$ cat config.mk
export PLATFORM = ihp-sg13g2
export DESIGN_NAME = thiele_coproc_arbiter
export DESIGN_NICKNAME = d
export VERILOG_FILES = /design/src/rtl/thiele_coproc_arbiter.sv
export SDC_FILE = /design/constraint.sdc
export NUM_CORES = 1
export LEC_CHECK = 0
export BUFFER_PORTS_ARGS = -buffer_cell sg13g2_buf_2
export CAP_MARGIN = 20
export CELL_PAD_IN_SITES_DETAIL_PLACEMENT = 0
export CELL_PAD_IN_SITES_GLOBAL_PLACEMENT = 1
export CORE_MARGIN = 25
export CORE_UTILIZATION = 40
export DETAILED_ROUTE_END_ITERATION = 16
export GPL_TIMING_DRIVEN = 0
export PLACE_DENSITY_LB_ADDON = 0.05
export SYNTH_ARGS = -nofsm -noshare
export SYNTH_HDL_FRONTEND = slang
export SYNTH_SLANG_ARGS = --single-unit
$ cat constraint.sdc
create_clock -name clk -period 3.6 [get_ports clk]
set_clock_uncertainty 0.05 [all_clocks]
set_input_delay 0.36 -clock clk [delete_from_list [all_inputs] [get_ports clk]]
set_output_delay 0.36 -clock clk [all_outputs]
set_load 0.005 [all_outputs]
$ cat src/rtl/thiele_coproc_arbiter.sv
// thiele_coproc_arbiter
//   Shares one coprocessor service port between a logic requester and a python
//   requester. Round-robin on ties, one transaction in flight at a time, and a
//   running mu cost charged per completed transaction.
//
// Parameters
//   TIMEOUT_CYCLES  max cycles in WAIT without svc_ack before abort (2..65535)
//   MU_COST_LOGIC   mu charged per completed logic transaction
//   MU_COST_PY      mu charged per completed python transaction
//
// Ports
//   clk, rst_n                   clock, synchronous active-low reset
//   logic_req/logic_addr         logic requester (held until logic_ack)
//   py_req/py_code_addr          python requester (held until py_ack)
//   logic_ack/logic_data         one-cycle completion pulse + held response
//   py_ack/py_result             one-cycle completion pulse + held response
//   svc_req/svc_kind/svc_addr    coprocessor request (kind 0=logic, 1=python)
//   svc_ack/svc_data             coprocessor completion + data
//   mu_accum                     accumulated mu cost (wraps mod 2^32)
//   err_timeout/timeout_count    sticky abort flag and saturating abort count
//
// Build option
//   THIELE_COPROC_TIMEOUT_EN     enables the WAIT timeout; otherwise WAIT waits
//                                forever and err_timeout/timeout_count read 0.

module thiele_coproc_arbiter #(
    parameter int unsigned TIMEOUT_CYCLES = 64,
    parameter int unsigned MU_COST_LOGIC  = 1,
    parameter int unsigned MU_COST_PY     = 4
) (
    input  logic        clk,
    input  logic        rst_n,
    input  logic        logic_req,
    input  logic [31:0] logic_addr,
    input  logic        py_req,
    input  logic [31:0] py_code_addr,
    output logic        logic_ack,
    output logic [31:0] logic_data,
    output logic        py_ack,
    output logic [31:0] py_result,
    output logic        svc_req,
    output logic        svc_kind,
    output logic [31:0] svc_addr,
    input  logic        svc_ack,
    input  logic [31:0] svc_data,
    output logic [31:0] mu_accum,
    output logic        err_timeout,
    output logic [15:0] timeout_count
);

    // Elaboration-time range check on the timeout length.
    if (TIMEOUT_CYCLES < 2 || TIMEOUT_CYCLES > 65535) begin : g_bad_timeout
        $error("TIMEOUT_CYCLES out of range 2..65535");
    end

    typedef enum logic [1:0] {
        ST_IDLE,
        ST_WAIT,
        ST_RESP,
        ST_DRAIN
    } state_t;

    state_t state;
    logic   rr_ptr;      // 1: python has priority on the next tie
    logic   abandon;     // winner let go of its request while in WAIT

`ifdef THIELE_COPROC_TIMEOUT_EN
    localparam int unsigned     CNT_W        = 16;
    localparam logic [CNT_W-1:0] TIMEOUT_LAST = CNT_W'(TIMEOUT_CYCLES - 1);
    localparam logic [31:0]      TIMEOUT_DATA = 32'hDEAD0001;

    logic [CNT_W-1:0] wait_cnt;
    logic             err_r;
    logic [CNT_W-1:0] to_cnt_r;

    assign err_timeout   = err_r;
    assign timeout_count = to_cnt_r;
`else
    assign err_timeout   = 1'b0;
    assign timeout_count = 16'h0000;
`endif

    logic winner_req_c;
    logic grant_py_c;

    // Request line of whoever currently owns the service port.
    assign winner_req_c = svc_kind ? py_req : logic_req;
    // Python wins when it is the only requester, or on a tie when it holds priority.
    assign grant_py_c   = py_req & (~logic_req | rr_ptr);

    // Arbitration FSM with registered outputs.
    always_ff @(posedge clk) begin
        if (!rst_n) begin
            state      <= ST_IDLE;
            svc_req    <= 1'b0;
            svc_kind   <= 1'b0;
            svc_addr   <= '0;
            logic_ack  <= 1'b0;
            py_ack     <= 1'b0;
            logic_data <= '0;
            py_result  <= '0;
            mu_accum   <= '0;
            rr_ptr     <= 1'b0;
            abandon    <= 1'b0;
`ifdef THIELE_COPROC_TIMEOUT_EN
            wait_cnt   <= '0;
            err_r      <= 1'b0;
            to_cnt_r   <= '0;
`endif
        end else begin
            logic_ack <= 1'b0;
            py_ack    <= 1'b0;

            unique case (state)
                ST_IDLE: begin
                    if (logic_req || py_req) begin
                        state    <= ST_WAIT;
                        svc_req  <= 1'b1;
                        svc_kind <= grant_py_c;
                        svc_addr <= grant_py_c ? py_code_addr : logic_addr;
                        rr_ptr   <= ~grant_py_c;
                        abandon  <= 1'b0;
`ifdef THIELE_COPROC_TIMEOUT_EN
                        wait_cnt <= '0;
`endif
                    end
                end

                ST_WAIT: begin
                    if (!winner_req_c) begin
                        abandon <= 1'b1;
                    end
                    if (svc_ack) begin
                        svc_req <= 1'b0;
                        // An abandoned transaction still finishes downstream but is not reported.
                        if (abandon || !winner_req_c) begin
                            state <= ST_IDLE;
                        end else begin
                            state <= ST_RESP;
                            if (svc_kind) begin
                                py_ack    <= 1'b1;
                                py_result <= svc_data;
                                mu_accum  <= mu_accum + 32'(MU_COST_PY);
                            end else begin
                                logic_ack  <= 1'b1;
                                logic_data <= svc_data;
                                mu_accum   <= mu_accum + 32'(MU_COST_LOGIC);
                            end
                        end
                    end
`ifdef THIELE_COPROC_TIMEOUT_EN
                    else if (wait_cnt == TIMEOUT_LAST) begin
                        // Abort: answer with the error word, no mu charged.
                        svc_req <= 1'b0;
                        err_r   <= 1'b1;
                        if (to_cnt_r != '1) begin
                            to_cnt_r <= to_cnt_r + CNT_W'(1);
                        end
                        if (abandon || !winner_req_c) begin
                            state <= ST_IDLE;
                        end else begin
                            state <= ST_RESP;
                            if (svc_kind) begin
                                py_ack    <= 1'b1;
                                py_result <= TIMEOUT_DATA;
                            end else begin
                                logic_ack  <= 1'b1;
                                logic_data <= TIMEOUT_DATA;
                            end
                        end
                    end else begin
                        wait_cnt <= wait_cnt + CNT_W'(1);
                    end
`endif
                end

                ST_RESP: begin
                    state <= ST_DRAIN;
                end

                ST_DRAIN: begin
                    // Wait for the winner to release so its held request is not re-granted.
                    if (!winner_req_c) begin
                        state <= ST_IDLE;
                    end
                end

                default: begin
                    state <= ST_IDLE;
                end
            endcase
        end
    end

endmodule

* Word level (Yosys, flattened, before mapping)
Cells that the tools add are included.
** Operators by class
- Reductions and logical operators :: 13
- Eq/ne operators :: 7
- Multiplexer cells :: 16
- Add/sub/neg operators :: 2
- Bitwise operators :: 9
** Operators with widths (number)
- $mux W32 :: 2
- $add A32 B1 Y32 const B :: 1
- $add A32 B3 Y32 const B :: 1
- $reduce_and A3 Y1 :: 4
- $mux W2 :: 4
- $ne A2 B2 Y1 const B :: 4
- $pmux W2 S4 :: 1
- $reduce_and A4 Y1 :: 2
- $mux W1 :: 7
- $not A1 Y1 :: 7
- $eq A2 B2 Y1 const B :: 2
- $pmux W1 S2 :: 2
- $reduce_or A4 Y1 :: 1
- $eq A2 B1 Y1 const B :: 1
- $logic_not A2 Y1 :: 1
- $logic_or A1 B1 Y1 :: 2
- $reduce_and A2 Y1 :: 1
- $reduce_bool A2 Y1 :: 1
- $and A1 B1 Y1 :: 1
- $logic_not A1 Y1 :: 1
- $or A1 B1 Y1 :: 1
** Storage, ports and cells
- Output and inout bits :: 149
- Bits in registers :: 136

* Depth between registers and ports, before layout
Gate-level depths: netlist of run 1.
- Depth in word-level cells :: 6
- Mapped depth :: 9
- Gate-level depth less buffers :: 5

* Worst setup path after synthesis of run 1
Ideal clock, no wire load.
- Kind :: input to register
- Start point :: in svc_ack
- End point :: reg mu_accum[31]
- Setup slack :: 2217 ps
- Arrival :: 1212 ps
- Buffers on the path :: 2
- Cell stages on the path :: 7
- Setup time :: 122 ps
- Path through :: nor2b_2 -> and4_1 -> buf_2 -> nand4_1 -> buf_4 -> nor3_2 -> mux2_1
** Between the ends
- Longest elaborated chain between the ends :: 1
** Ends and longest elaborated chain
- from (decl) :: RTL line 44 : input logic svc_ack,
- $reduce_and A3 Y1 (no line)
- to (signal assigned) :: RTL line 143 : mu_accum <= mu_accum + 32'(MU_COST_PY);
- to (signal assigned) :: RTL line 147 : mu_accum <= mu_accum + 32'(MU_COST_LOGIC);
- to (decl) :: RTL line 46 : output logic [31:0] mu_accum,
Every way passes these cells.
A chain may end at the register's enable or synchronous reset.

* Final worst setup path of run 1
- Start point :: reg state[1]
- End point :: reg py_result[15]
** Between the ends
- Longest elaborated chain between the ends :: 2
** Ends and longest elaborated chain
- from (decl) :: RTL line 63 : state_t state;
- from (signal assigned) :: RTL line 94 : state <= ST_IDLE;
- from (signal assigned) :: RTL line 117 : state <= ST_WAIT;
- from (signal assigned) :: RTL line 137 : state <= ST_IDLE;
- $eq A2 B1 Y1 :: RTL line 114 : unique case (state)
- $reduce_and A4 Y1 (no line)
- to (signal assigned) :: RTL line 142 : py_result <= svc_data;
- to (decl) :: RTL line 40 : output logic [31:0] py_result,
Every way passes these cells.

==> results.txt, run 1 <==
Mapped Area: 11530 µm²
Clock Latency Late Sink: 0.37 ns
Fillers: 1554
Layout area overhead: 43.70%
Main synth FF type: dfrbpq_1
Pins Over Slew Limit: 0
Final Setup Violations: 0
max-fanout violation count: 1
Final nets: 1203
Crit path largest cell delay: 0.21 ns
worst-margin pin slew: 0.3746 ns
Fin Setup TNS: 0 ns
count of different cell masters after synthesis: 32
DP HPWL: 24880 µm
DRT iter0 DRCs: 218
Max stage delay cell, worst path: buf_1
Critical R2R Launch: state[1]$_SDFFE_PN0P_
Cell Chain, Critical Path: buf_4 > buf_1 > nor2b_2 > and3_1 > buf_1 > buf_2 > buf_1 > buf_2 > buf_1 > nand3_1 > a21oi_1
Ys Warns: 1
share of layout cells above drive strength 1: 27.44%
crit path max fanout: 8
RSZ-0062 raised after global routing: false
Hold Crit Start: py_code_addr[8]
gpl congestion: 0.5899
fmax: 556.7 MHz
most common cell after layout, fill and taps aside: buf_2
first-pass GRT wire length: 45170 µm
DRT antenna net count: 0
largest net degree at the start of global routing: 17
failing checks: max-fanout violations
well tap count: 0
CTS tree: done
worst endpoint data arrival time: 1.98 ns
Power, Total: 4.289 mW
Synth area leader: dfrbpq_1
clock sinks: 136
DR pass1 iterations: 4
Syn Area/Cell: 18.35 µm²
clock transition at the registers of the reported paths: 0.03 ns
Resize count post-CTS: 0
Worst R2R Setup Slack: 1.80 ns
Hold Path Class: in2reg
most frequent cells in the layout: buf_2, dfrbpq_1, tiehi
CP Launch Type: flip-flop
drt via density: 5.085
Leak: 819.8 nW
Die Wd: 219.7 µm
initial antenna violation count: 0
Initial Utilization: 41.01%
gr usage total: 8.517%
outcome: finished, violations left
critical path class: reg2reg
critical path depth in cells: 11
endpoints failing hold: 0
row cnt: 44
Synth area leaders: dfrbpq_1, a21oi_1, mux2_1, nand2_1, and2_1
vias: 5634
antenna diode count: 0
Synth Instances: 628
die area: 48290 µm²
Seq/Total Area, Yosys: 57.81%
port bufs: 231
Worst IR Drop VDD: 4.663 mV
Power Density: 259.0 nW/µm²
R2R depth: 11
clock buffer depth: 3
DRC: 0
die height: 219.7 µm
CTS root buffer: buf_8
CP bufs+invs: 7
Ports: 250
postcts setup bufs: 0
Max-Cap Viols: 0
CTS HTree Levels: 5
crit path launch: state[1]$_SDFFE_PN0P_
final cycle utilization of the critical path: 49.89%
CTS Buf Count: 49
Critical Path RT: 3.79 ns
clock period minus worst slack: 1.796 ns
Synth top area share: 57.81%
number of global-route vias before repair: 6153
WL final: 31030 µm
Hold Path Stages: 3
Crit path max-delay family: buffers and inverters
Synth Register Bits: 136
Post-CTS Hold Buffers: 0
crit-path most repeated cell: buf_1
Routed wire per std cell: 28.00 µm
core area: 28100 µm²
Worst setup EP type: flip-flop
Max-Slew Margin vs Limit: 85.06%
gr ovfl total: 0
## path summary, 6_finish.rpt
kind / to
setup / recovery: py_result[15]$_SDFFE_PN0P_
hold / removal: svc_addr[8]$_SDFFE_PN0P_
setup reg to reg: py_result[15]$_SDFFE_PN0P_
hold reg to reg: py_result[1]$_SDFFE_PN0P_
## area by class of cell
cell class                 instances  area [µm²]  share of cell area [%]
sequential                       136        6662                   40.23
multi-input combinational        413        4211                   25.43
timing repair buffer             272        2393                   14.45
clock buffer                      49        1504                   9.082
tie                              153        1110                   6.705
buffer                            67       582.4                   3.517
inverter                          10       54.43                  0.3287
clock inverter                     8       43.55                  0.2629
## through the flow
stage               instance area (µm²)  std cells  setup slack [ns]  util (%)  hold WS [ns]
floorplan                         12620        779             2.217         -        0.2354
global placement                  14720       1010             1.983     52.37        0.2361
detailed placement                15010       1051             1.712     53.43        0.2393
CTS                               16560       1108             1.790     58.94       0.07984
global route                      16560       1108             1.631     58.94       0.08881
finish                            16560       1108             1.804     58.94        0.1103
## kinds of logic (layout without fill, tap and decap cells)
logic type      Yosys count  count (layout)  share of synthesized area (%)
flops                   136             136                          57.81
compound gates          115             115                          9.578
buf+inv                  77             406                          5.526
mux                      34              34                          5.353
other cells               2             153                         0.1260
xor+xnor                 28              28                          3.527
simple gates            236             236                          18.07
## Yosys cell counts (4+ instances only)
cell,n
a21oi_1,73
and3_1,4
nand2_1,73
and4_1,6
dfrbpq_1,136
buf_4,6
nand4_1,20
xnor2_1,10
nand3_1,38
buf_1,48
mux2_1,34
nor3_1,5
o21ai_1,9
inv_1,10
xor2_1,18
a22oi_1,32
buf_2,11
and2_1,44
nor2_1,34
## worst reg2reg max path, stage by stage (launching register included)
cell and delay, ns:
dfrbpq_1 0.17, buf_4 0.07, buf_1 0.13, nor2b_2 0.14
and3_1 0.16, buf_1 0.10, buf_2 0.10, buf_1 0.21
buf_2 0.15, buf_1 0.18, nand3_1 0.13, a21oi_1 0.09
## layer usage
layer   vias to the layer above  wire length [µm]  global-route usage [%]
Metal2                     2533             16290                   20.70
Metal3                       57             14390                   14.05
Metal4                        0               348                       0
Metal1                     3044                 -                       -
Metal5                        -                 0                       0
## registers in the layout, summed over array words and instances (netlist names)
register    count
logic_data     32
mu_accum       32
py_result      32
svc_addr       32
state           2
abandon         1
logic_ack       1
py_ack          1
rr_ptr          1
svc_kind        1
svc_req         1
## where the power goes
group | internal [mW] | total, mW | switching [mW]
Sequential | 2.12 | 2.14 | 0.0179
Combinational | 0.122 | 0.269 | 0.147
Clock | 1.32 | 1.88 | 0.560
No activity file was read; power rests on OpenSTA's default activity.
==> run 2, diff against run 1 <==
- clock period: 3.6 -> 1.8 ns (I/O delays scaled with it)
==> run 2 against run 1 <==
Against the previous run:
- the flow still finishes with violations (max-fanout violations)
- count of clock-buffer cells in the layout is the same
- worst hold slack lost 0.040 ns
- via count grew 8.2%
- flip-flop and latch count is the same
- global-route usage grew 0.46 points
- critical endpoint is now mu_accum[31]$_SDFFE_PN0P_
- register-to-register slack lost 1.7 ns
- power grew 100%
- design area grew 9.7%
- sequential power grew 100%
==> results.txt, run 2 (synthesis gave the netlist of run 1 again) <==
outcome: finished, violations left (unchanged)
failing checks: max-fanout violations (unchanged)
row cnt: 44 (unchanged)
gr usage total: 8.975% (was 8.517%)
Metal4 routed WL: 582 µm (was 348 µm)
initial antenna violation count: 0 (unchanged)
Pins Over Slew Limit: 0 (unchanged)
worst hold slack: 0.07035 ns (was 0.1103 ns)
DR pass1 iterations: 4 (unchanged)
fin worst setup slack: 0.1111 ns (was 1.804 ns)
Layout area overhead: 57.62% (was 43.70%)
final core area utilization: 64.64% (was 58.94%)
crit path launch: state[1]$_SDFFE_PN0P_ (unchanged)
CTS tree: done (unchanged)
CP Launch Type: flip-flop (unchanged)
share of layout cells above drive strength 1: 25.89% (was 27.44%)
hold path endpoint: logic_data[9]$_SDFFE_PN0P_ (was svc_addr[8]$_SDFFE_PN0P_)
Worst setup EP type: flip-flop (unchanged)
Ports: 250 (unchanged)
endpoints failing hold: 0 (unchanged)
Final nets: 1300 (was 1203)
number of global-route vias before repair: 6593 (was 6153)
DRC: 0 (unchanged)
CTS Buf Count: 49 (unchanged)
R2R depth: 10 (was 11)
Max-Slew Margin vs Limit: 84.80% (was 85.06%)
clock sinks: 136 (unchanged)
Leak: 759.2 nW (was 819.8 nW)
DRT iter0 DRCs: 234 (was 218)
Finished Layout Cells: 1205 (was 1108)
final design area excluding fillers: 18170 µm² (was 16560 µm²)
vias: 6097 (was 5634)
Power Density: 480.2 nW/µm² (was 259.0 nW/µm²)
largest net degree at the start of global routing: 17 (unchanged)
Initial Utilization: 41.01% (unchanged)
antenna diode count: 0 (unchanged)
routed wl Metal3: 14640 µm (was 14390 µm)
most frequent cells in the layout: buf_2, dfrbpq_1, tiehi (unchanged)
critical path class: reg2reg (unchanged)
worst-margin pin slew: 0.3810 ns (was 0.3746 ns)
WL final: 32740 µm (was 31030 µm)
gr ovfl total: 0 (unchanged)
die height: 219.7 µm (unchanged)
core area: 28100 µm² (unchanged)
worst endpoint data arrival time: 1.89 ns (was 1.98 ns)
RSZ-0062 raised after global routing: false (unchanged)
Power, Total: 8.723 mW (was 4.289 mW)
Final Setup Violations: 0 (unchanged)
well tap count: 0 (unchanged)
first-pass GRT wire length: 48230 µm (was 45170 µm)
Max-Cap Viols: 0 (unchanged)
Hold Crit Start: rst_n (was py_code_addr[8])
final cycle utilization of the critical path: 93.83% (was 49.89%)
clock transition at the registers of the reported paths: 0.02 ns (was 0.03 ns)
Post-Place Setup Slack: 0.005780 ns (was 1.712 ns)
Hold Path Stages: 3 (unchanged)
Metal2 WL: 17520 µm (was 16290 µm)
port bufs: 231 (unchanged)
Clock Latency Late Sink: 0.37 ns (about the same)
most common cell after layout, fill and taps aside: buf_2 (unchanged)
clock buffer depth: 3 (unchanged)
CTS HTree Levels: 5 (unchanged)
Fin Setup TNS: 0 ns (unchanged)
fmax: 592.1 MHz (was 556.7 MHz)
Critical Path RT: 2.00 ns (was 3.79 ns)
Hold Path Class: in2reg (unchanged)
crit path max fanout: 8 (unchanged)
max-fanout violation count: 1 (unchanged)
Worst R2R Setup Slack: 0.11 ns (was 1.80 ns)
Worst IR Drop VDD: 9.301 mV (was 4.663 mV)
gpl congestion: 0.5899 (unchanged)
die area: 48290 µm² (unchanged)
R2R Path End: mu_accum[31]$_SDFFE_PN0P_ (was py_result[15]$_SDFFE_PN0P_)
DP HPWL: 24880 µm (unchanged)
Placed Area: 15010 µm² (unchanged)
CTS root buffer: buf_8 (unchanged)
Critical R2R Launch: state[1]$_SDFFE_PN0P_ (unchanged)
Die Wd: 219.7 µm (unchanged)
drt via density: 5.060 (was 5.085)
clock period minus worst slack: 1.689 ns (was 1.796 ns)
DRT antenna net count: 0 (unchanged)
Routed wire per std cell: 27.17 µm (was 28.00 µm)
Placed Cells: 1051 (unchanged)
[run 2: cell count changes in the layout (fill, tap and decap cells not counted)]
cell	previous run	this run
buf_2	242	249
dlygate4sd3_1	0	97
nor3_2	2	3
buf_1	89	82
nor3_1	5	4
[run 2: worst max-delay path by stage]
stage                             endpoint  slack (ns)  cells past startpoint
2_1_floorplan    mu_accum[31]$_SDFFE_PN0P_        0.50                      7
3_3_place_gp   logic_data[21]$_SDFFE_PN0P_        0.34                      8
3_5_place_dp    py_result[28]$_SDFFE_PN0P_       0.006                     11
4_1_cts         logic_data[5]$_SDFFE_PN0P_        0.06                     11
5_1_grt         py_result[23]$_SDFFE_PN0P_        0.01                     11
6_report         mu_accum[31]$_SDFFE_PN0P_        0.11                     10
[run 2: cell type report]
| class | count | area [µm²] |
|---|---|---|
| repair buffers | 369 | 3990 |
| clock inverters | 8 | 43.55 |
| clock buffers | 49 | 1504 |
| fillers | 1425 | 9936 |
| inverters | 10 | 54.43 |
| flip-flops and latches | 136 | 6662 |
| multi-input cells | 413 | 4218 |
| plain buffers | 67 | 582.4 |
| tie cells | 153 | 1110 |
[run 2: timing repair]
item	4_1_cts	5_1_grt
setup buffers	0	0
hold buffers	97	0
resized for setup	1	7
hold endpoints to repair	73	0
cloned	0	0
endpoints found under the setup margin	1	45
[run 2: worst max-delay path, stage by stage, from the launching register on]
cell and delay [ns]:
dfrbpq_1 0.17, buf_4 0.07, buf_1 0.14, nor2b_2 0.14
and4_1 0.18, buf_2 0.09, buf_1 0.17, nand4_1 0.16
buf_4 0.12, nor3_2 0.11, mux2_1 0.18
[run 2: routing by layer]
metal / global-route usage [%] / share of wire, % / up-vias
Metal5: 0 / 0 / -
Metal4: 0.1460 / 1.8 / 0
Metal3: 14.32 / 45 / 86
Metal2: 22.29 / 54 / 2772
Metal1: - / - / 3239
[run 2: where the power goes]
group,switching (mW),total (mW),internal [mW]
logic,0.323,0.686,0.363
clock network,1.12,3.76,2.64
registers,0.0368,4.27,4.24
total,1.48,8.72,7.25
